$ cat src/rtl/vending_controller.sv
// rtl/vending_controller.sv - coin-operated vending controller (IDLE/DISPENSE/CHANGE), optional VENDING_TIMEOUT_EN dispense watchdog
module vending_controller #(
    parameter int PRICE            = 4,
    parameter int DISPENSE_TIMEOUT = 8
) (
    input  logic       clk,
    input  logic       reset,
    input  logic       io_nickel,
    input  logic       io_dime,
    input  logic       io_cancel,
    output logic       io_dispense_req,
    input  logic       io_dispense_ack,
    output logic       io_change_valid,
    output logic [3:0] io_change_nickels,
    input  logic       io_change_ack,
    output logic [3:0] io_credit,
    output logic       io_coin_reject,
    output logic       io_busy,
    output logic       io_fault
);

    typedef enum logic [1:0] {IDLE, DISPENSE, CHANGE} state_t;

    localparam logic [3:0] PRICE_U = 4'(PRICE);

    state_t     state, state_next;
    logic [3:0] credit, credit_next;
    logic [3:0] post_credit;
    logic       coin_reject_next;
    logic       timeout_hit;
    logic [1:0] coin_value;
    logic [4:0] coin_sum;
    logic       overflow;

    // Nickel is 1 unit and dime is 2, so the pair forms the coin value directly.
    assign coin_value = {io_dime, io_nickel};
    assign coin_sum   = {1'b0, credit} + {3'b000, coin_value};
    assign overflow   = coin_sum[4];

`ifdef VENDING_TIMEOUT_EN
    logic [7:0] timer;

    assign timeout_hit = (state == DISPENSE) && !io_dispense_ack &&
                         (timer == 8'(DISPENSE_TIMEOUT - 1));

    // Count consecutive DISPENSE cycles; restart on every entry.
    always_ff @(posedge clk or negedge reset) begin
        if (!reset)
            timer <= 8'd0;
        else if (state == DISPENSE && state_next == DISPENSE)
            timer <= timer + 8'd1;
        else
            timer <= 8'd0;
    end

    // One-cycle fault pulse when the dispenser never acknowledged.
    always_ff @(posedge clk or negedge reset) begin
        if (!reset)
            io_fault <= 1'b0;
        else
            io_fault <= timeout_hit;
    end
`else
    assign timeout_hit = 1'b0;
    assign io_fault    = 1'b0;
`endif

    // State, credit and the coin-reject pulse.
    always_ff @(posedge clk or negedge reset) begin
        if (!reset) begin
            state          <= IDLE;
            credit         <= 4'd0;
            io_coin_reject <= 1'b0;
        end else begin
            state          <= state_next;
            credit         <= credit_next;
            io_coin_reject <= coin_reject_next;
        end
    end

    // Next state and next credit; an overflowing coin cycle is refused as a whole.
    always_comb begin
        state_next       = state;
        credit_next      = credit;
        coin_reject_next = 1'b0;
        post_credit      = overflow ? credit : coin_sum[3:0];
        case (state)
            IDLE: begin
                coin_reject_next = overflow;
                credit_next      = post_credit;
                if (io_cancel && post_credit != 4'd0)
                    state_next = CHANGE;
                else if (post_credit >= PRICE_U)
                    state_next = DISPENSE;
            end
            DISPENSE: begin
                coin_reject_next = |coin_value;
                if (io_dispense_ack) begin
                    credit_next = credit - PRICE_U;
                    state_next  = (credit_next != 4'd0) ? CHANGE : IDLE;
                end else if (timeout_hit) begin
                    state_next = CHANGE;
                end
            end
            CHANGE: begin
                coin_reject_next = |coin_value;
                if (io_change_ack) begin
                    credit_next = 4'd0;
                    state_next  = IDLE;
                end
            end
            default: state_next = IDLE;
        endcase
    end

    // Handshake outputs decoded from state and credit.
    always_comb begin
        io_dispense_req   = (state == DISPENSE);
        io_change_valid   = (state == CHANGE);
        io_change_nickels = (state == CHANGE) ? credit : 4'd0;
        io_credit         = credit;
        io_busy           = (state != IDLE);
    end

endmodule

$ cat config.mk
export PLATFORM = asap7
export DESIGN_NAME = vending_controller
export DESIGN_NICKNAME = d
export VERILOG_FILES = /design/src/rtl/vending_controller.sv
export SDC_FILE = /design/constraint.sdc
export NUM_CORES = 1
export LEC_CHECK = 0
export ABC_AREA = 1
export CORE_AREA = 1.2 1.2 5.3 5.5
export CORNER = BC
export CTS_CLUSTER_DIAMETER = 40
export CTS_CLUSTER_SIZE = 24
export DETAILED_ROUTE_END_ITERATION = 8
export DIE_AREA = 0 0 6.5 6.7
export DONT_BUFFER_PORTS = 1
export GPL_TIMING_DRIVEN = 1
export HOLD_SLACK_MARGIN = 2.0
export PLACE_DENSITY = 0.75
export SETUP_SLACK_MARGIN = 50.0
export SYNTH_ARGS = -nofsm -noshare
export SYNTH_HDL_FRONTEND = slang
export SYNTH_SLANG_ARGS = --single-unit
$ cat constraint.sdc
# times in ps, capacitances in fF
create_clock -name clk -period 420 [get_ports clk]
set_input_delay 21 -clock clk [delete_from_list [all_inputs] [get_ports clk]]
set_output_delay 21 -clock clk [all_outputs]
set_load 5 [all_outputs]
==> impl_metrics.toml, run 1 <==
[clock_tree]
cts_tree = "built"
path_clk_slew_ps = 11
clkSinkCount = 7
clockRootBuffer = "BUFx2"
cts_buffer_depth = 2
postCtsSetupBuffers = 0
cts_max_level = 1
numCtsBuffers = 3
cts.repair.resized = 0
hold_buffers = 4
clock_latency_ps = 28

[yosys]
yosysUniqueCellTypes = 26
netlist_instances = 76
synth_area_leaders = "DFFASRHQNx1 29%, OA21x2 7.9%, OAI21x1 7.8%, NAND2x1 6.8%, NOR2x1 5.8%"
synth_top_area_share_pct = 29.50
yosys.area.top_type = "DFFASRHQNx1"
yosys_warnings = 1
syn_area_per_cell_um2 = 0.1184
ys_ff_latch = 7
syn_area_um2 = 8.996
synth_seq_area_share_pct = 29.50

[placed_design]
portBuffers = 0
gp_congestion = 0.4621
dp_cells = 108
dp_hpwl_um = 135.6

[critical_path]
worst_setup_path_start_kind = "flop"
rr_startpoint = "io_credit[0]"
crit_fanout = 6
cp_data_required_time_ps = 435
ff2ff_path_depth = 10
endpoint_kind = "flop"
critPathArrivalTime_ps = 284
rr_endpoint = "state[0]"
critPathLaunch = "io_credit[0]"
crit_type = "reg -> reg"
reg2reg_slack_ps = 151

[sta]
setup_viol = 0
whs_ps = 6.754
grt_setup_unrepaired = "no"
slew_headroom_pct = 74.87
slew_violations = 0
post-route-min-period_ps = 268.7
tightestPinTransition_ps = 80.42
finClkSkew_ps = 1.589
post-route-period-util_pct = 63.98
fmax_mhz = 3721
finalHoldViolations = 0
setup_tns_ps = 0

[grt]
grt_usage_pct = 5.239
grt_pass1_wl_um = 279
grt_pass1_vias = 634
grt-ovfl-total = 0
grt_start_max_net_pins = 11

[final_layout]
fin_nets = 95
n_antenna_cell = 0
syn2layout_area_growth_pct = 14.91
final_common_cell = "INVx1"
layout-drive-gt1-share_pct = 32.56
mostFrequentLayoutCells = "10 x INVx1, 8 x BUFx2"
stdcell_count = 116
num-fill-cells = 96

[worst_hold_path]
hold_path_end = "state[1]"
hold_start = "io_cancel"
hold_path.class = "in -> reg"
min_delay_path_depth = 3

[status]
status = "completed"

[floorplanning]
die-area_um2 = 43.55
start_util_pct = 54.85
fp.dieW_um = 6.500
die_h_um = 6.700
core_um2 = 16.40
io_pins = 20
fp-row-count = 15

[route]
vias_per_cell = 5.569
firstDrtPassIters = 2
drt_iter0_drc = 16
drcViolationCount = 0
avgRoutedWirePerCell_um = 1.466
vias = 646
routed_wl_um = 170
antenna_left = 0

[job]
max-cap-violations = 0

[power_and_ir_drop]
ir_worst_vdd_mv = 4.720
power.leakage_nw = 5.040
p_per_area_nw_per_um2 = 24960
==> metrics by stage <==
stage          area [um2]  util [%]  power, mW  worst slack (ps)
2_1_floorplan       9.258         -     0.2297             170.0
3_3_place_gp        9.754     59.47     0.2344             160.2
3_5_place_dp        9.754     59.47     0.2353             154.0
4_1_cts             10.34     63.02     0.2586             151.8
5_1_grt             10.34     63.02     0.2688             140.6
6_report            10.34     63.02     0.2580             151.3
==> report_power, final <==
part	internal, mW	leakage, nW	total [mW]	switching [mW]
Clock	0.0125	0.174	0.0219	0.00939
Sequential	0.0420	0.789	0.0627	0.0206
Combinational	0.0646	4.08	0.173	0.109
Total	0.119	5.04	0.258	0.139
==> critical path, stage by stage, from the launching register on <==
cell         delay, ps
DFFASRHQNx1         45
INVx1               29
AND2x2              28
FAx1                32
NOR3x1              36
NAND2x1             17
OAI21x1             14
OAI21x1             15
NAND2x1             12
NAND2x1              9
OA21x2              16
==> synthesized netlist by cell type <==
cell	instances
NAND2x1	7
OA21x2	7
INVx1	10
DFFASRHQNx1	7
TIEHIx1	1
AO32x1	3
BUFx2	2
INVx3	1
FAx1	1
AND3x1	5
INVx5	1
OAI21x1	6
XNOR2x2	1
BUFx6f	1
AO21x2	1
NAND2x2	1
BUFx3	1
INVx2	2
TIELOx1	1
AND2x2	4
AO21x1	2
NOR2x2	2
NOR3x1	1
OR4x1	1
AOI21x1	1
NOR2x1	6
==> cell families (layout without fill, tap and decap cells) <==
kind of cell             count (synthesis)  count (layout)  share of synthesized area, %
adder cells (fa/ha/maj)                  1               1                         2.269
buffers and inverters                   18              22                         12.32
AND/OR/NAND/NOR                         27              27                         29.17
other                                    2               8                        0.9724
AO/OA/AOI/OAI                           20              20                         23.99
flip-flops                               7               7                         29.50
XOR/XNOR                                 1               1                         1.783
==> flip-flops by register name, indices dropped and copies added, names as in the netlist <==
register,count
io_coin_reject,1
io_credit,4
state,2
==> cell type report <==
cell class                 count  area (um2)  share of cell area [%]
tap                           30      0.8748                   8.463
multi-input combinational     49       5.147                   49.79
timing repair buffer           4      0.2916                   2.821
inverter                      14      0.7290                   7.052
clock buffer                   4      0.2916                   2.821
sequential                     7       2.654                   25.67
tie                            8      0.3499                   3.385
==> how the worst max path moves through the flow <==
stage                     depth (start not counted)        to
final                                            10  state[0]
after global routing                             10  state[0]
after CTS                                        10  state[0]
after detailed placement                         10  state[0]
after global placement                           10  state[0]
after floorplan                                  10  state[0]
==> per-layer routing <==
layer / up-vias / wire (um) / GRT usage, %
M1: 251 / - / -
M2: 334 / 62 / 11.05
M3: 54 / 72 / 9.146
M4: 7 / 28 / 2.716
M5: 0 / 7 / 3.086
M6: 0 / 0 / 0
M7: - / 0 / 0
Power figures use the tool's default switching activity.
==> run 2, diff against run 1 <==
--- a/config.mk
+++ b/config.mk
@@ -5,17 +5,17 @@
 export SDC_FILE = /design/constraint.sdc
 export NUM_CORES = 1
 export LEC_CHECK = 0
-export ABC_AREA = 1
-export CORE_AREA = 1.2 1.2 5.3 5.5
+export ABC_AREA = 0
+export CORE_MARGIN = 1.2
+export CORE_UTILIZATION = 54
 export CORNER = BC
 export CTS_CLUSTER_DIAMETER = 40
 export CTS_CLUSTER_SIZE = 24
 export DETAILED_ROUTE_END_ITERATION = 8
-export DIE_AREA = 0 0 6.5 6.7
 export DONT_BUFFER_PORTS = 1
 export GPL_TIMING_DRIVEN = 1
 export HOLD_SLACK_MARGIN = 2.0
-export PLACE_DENSITY = 0.75
+export PLACE_DENSITY = 0.76
 export SETUP_SLACK_MARGIN = 50.0
 export SYNTH_ARGS = -nofsm -noshare
 export SYNTH_HDL_FRONTEND = slang
==> constraint.sdc (replaced) <==
# times in ps, capacitances in fF
create_clock -name clk -period 220 [get_ports clk]
set_input_delay 11 -clock clk [delete_from_list [all_inputs] [get_ports clk]]
set_output_delay 11 -clock clk [all_outputs]
set_load 5 [all_outputs]
==> run 2 against run 1 <==
  * Sequential power up 69%
  * Final area up 12%
  * Setup slack worse by 140 ps
  * Largest cell class unchanged
  * Largest power group unchanged
  * First-iteration DRC count up 88%
  * Sequential cell count unchanged
  * Combinational power up 120%
  * Critical path depth down 3
  * Routed wire length up 19%
  * Via count up 22%
  * Maximum frequency up 31%
  * Total power up 100%
==> impl_metrics.toml, run 2 <==
[yosys]
syn_area_um2 = 8.661
netlist_top_cells_count = "9 x INVx1, 8 x NAND2x1, 7 x DFFASRHQNx1"
netlist_instances = 73
yosysUniqueCellTypes = 29
synth_ff_type = "DFFASRHQNx1"
post-synth-top-count-cell = "INVx1"
async_flop_share_pct = 100.0
synth_seq_area_share_pct = 30.64
yosys_warnings = 1
synth_area_leaders = "DFFASRHQNx1 31%, NAND2x1 8.1%, AND3x1 5.1%, AO21x1 5.1%, OA21x2 4.7%"
synth_top_area_share_pct = 30.64
syn_area_per_cell_um2 = 0.1186
ys_ff_latch = 7
yosys.area.top_type = "DFFASRHQNx1"

[critical_path]
endpoint_kind = "flop"
cp_top_family = "simple AND/OR/NAND/NOR gates"
crit_fanout = 3
crit_path_cell_trace = "INVx2 > AND2x4 > FAx1 > INVx1 > OR5x1 > OA211x2 > AOI211x1"
critPathArrivalTime_ps = 218
cp_data_required_time_ps = 233
cpMaxStageDelayCell = "DFFASRHQNx1"
crit_type = "reg -> reg"
slowest_delay_ps = 46
cp_num_buf_inv = 2
worst_setup_path_start_kind = "flop"

[route]
drcViolationCount = 0
drt_iter0_drc = 30
vias = 786
firstDrtPassIters = 3
m4WireLength_um = 32
vias_per_cell = 6.093
maxUsedRoutingLayer = "M5"
antenna_left = 0
avgRoutedWirePerCell_um = 1.566
routed_wl_um = 202
wl_m2_um = 69
wl_m3_um = 90

[floorplanning]
fp-row-count = 14
io_pins = 20
die-area_um2 = 41.01
core_um2 = 14.90
die_h_um = 6.404
start_util_pct = 58.12
fp.dieW_um = 6.404

[sta]
fmax_mhz = 4881
post-route-period-util_pct = 93.12
slew_violations = 0
whs_ps = 3.055
slew_headroom_pct = 86.90
tightestPinTransition_ps = 41.91
grt_setup_unrepaired = "yes"
finalHoldViolations = 0
setup_viol = 0
setup_ws_ps = 15.13
post-route-min-period_ps = 204.9
finClkSkew_ps = 1.802

[power_and_ir_drop]
power.total_uw = 522.3
power.leakage_nw = 6.278
ir_worst_vdd_mv = 9.947
p_per_area_nw_per_um2 = 45230

[clock_tree]
cts_tree = "built"
clock_latency_ps = 28
cts_buffer_depth = 2
cts.repair.resized = 0
numCtsBuffers = 3
cts_max_level = 1
clkSinkCount = 7
clockRootBuffer = "BUFx2"
path_clk_slew_ps = 12

[final_layout]
n_antenna_cell = 0
largest_register_ffs = 4
layout-drive-gt1-share_pct = 41.58
final_common_cell = "BUFx3"
mostFrequentLayoutCells = "15 x BUFx3, 12 x BUFx2, 8 x INVx1, 8 x NAND2x1"
fin_nets = 110
syn2layout_area_growth_pct = 33.33
final_util_pct = 77.50

[grt]
grt_pass1_vias = 725
grt-ovfl-total = 0
grt_pass1_wl_um = 332
grt_start_max_net_pins = 10
grt_usage_pct = 6.346

[placed_design]
dpl_worst_slack_ps = 20.29
dp_hpwl_um = 145
portBuffers = 0
gp_congestion = 0.4886

[job]
max-cap-violations = 0

[worst_hold_path]
hold_path.class = "in -> reg"

[status]
status = "completed"
## run 2: changes by cell type after synthesis, moves of 2 or more
cell / previous run / this run
NOR2x2: 2 / 0
OA21x2: 7 / 4
AO21x1: 2 / 5
OR3x1: 0 / 3
OA211x2: 0 / 3
OAI21x1: 6 / 1
NOR2x1: 6 / 2
AND4x1: 0 / 3
AND2x2: 4 / 1
## run 2: through the flow
stage	instance area, um2	setup TNS, ps	std cells
after floorplan	9.010	-11.50	79
after global placement	10.15	0	111
after detailed placement	10.15	0	111
after CTS	11.11	0	124
after global routing	11.55	0	129
final	11.55	0	129
## run 2: final cells by class
| type | instances | area [um2] |
|---|---|---|
| multi-input combinational | 47 | 4.943 |
| fill | 69 | 3.353 |
| sequential | 7 | 2.654 |
| timing repair buffer | 23 | 1.895 |
| tap | 28 | 0.8165 |
| inverter | 12 | 0.5978 |
| tie | 8 | 0.3499 |
| clock buffer | 4 | 0.2916 |
## run 2: what timing repair did
| item | in CTS | in global routing |
|---|---|---|
| hold endpoints to repair | 11 | 0 |
| setup buffers | 1 | 5 |
| endpoints found under the setup margin | 5 | 9 |
| pin swaps | 5 | 3 |
| hold buffers | 8 | 0 |
## run 2: path summary, 6_finish.rpt
path / from / end / slack (ps) / cells after the start
setup / recovery: io_credit[0] / state[0] / 15 / 7
hold / removal: io_change_ack / state[1] / 3 / 3
setup reg to reg: io_credit[0] / state[0] / 15 / 7
hold reg to reg: state[0] / io_credit[0] / 67 / 2
max in group asynchronous: reset / state[0] / 195 / 4
min in group asynchronous: reset / io_credit[1] / 12 / 4
## run 2: per-layer routing
| metal | track usage [%] | vias to the layer above |
|---|---|---|
| M5 | 3.037 | 0 |
| M1 | - | 293 |
| M2 | 13.72 | 404 |
| M4 | 3.058 | 10 |
| M3 | 11.43 | 79 |
| M7 | 0 | - |
| M6 | 0 | 0 |
## run 2: worst register-to-register path, stage by stage (launching register included)
cell and delay (ps):
DFFASRHQNx1 46, INVx2 11, AND2x4 15, FAx1 34, INVx1 11, OR5x1 34, OA211x2 28, AOI211x1 11
## run 2: cells by family (layout without fill, tap and decap cells)
logic type               after synthesis  in the layout  share of synthesized area, %
AO/OA/AOI/OAI                         18             18                         22.73
flip-flops                             7              7                         30.64
adder cells (fa/ha/maj)                1              1                         2.357
buffers and inverters                 17             39                         12.12
AND/OR/NAND/NOR                       27             27                         29.12
XOR/XNOR                               1              1                         2.020
other                                  2              8                         1.010
## run 2: where the power goes
group	leakage (nW)	switching (mW)	total [mW]	internal, mW
logic	5.31	0.206	0.373	0.166
registers	0.794	0.0255	0.106	0.0809
clock network	0.174	0.0192	0.0432	0.0240
total	6.28	0.251	0.522	0.271
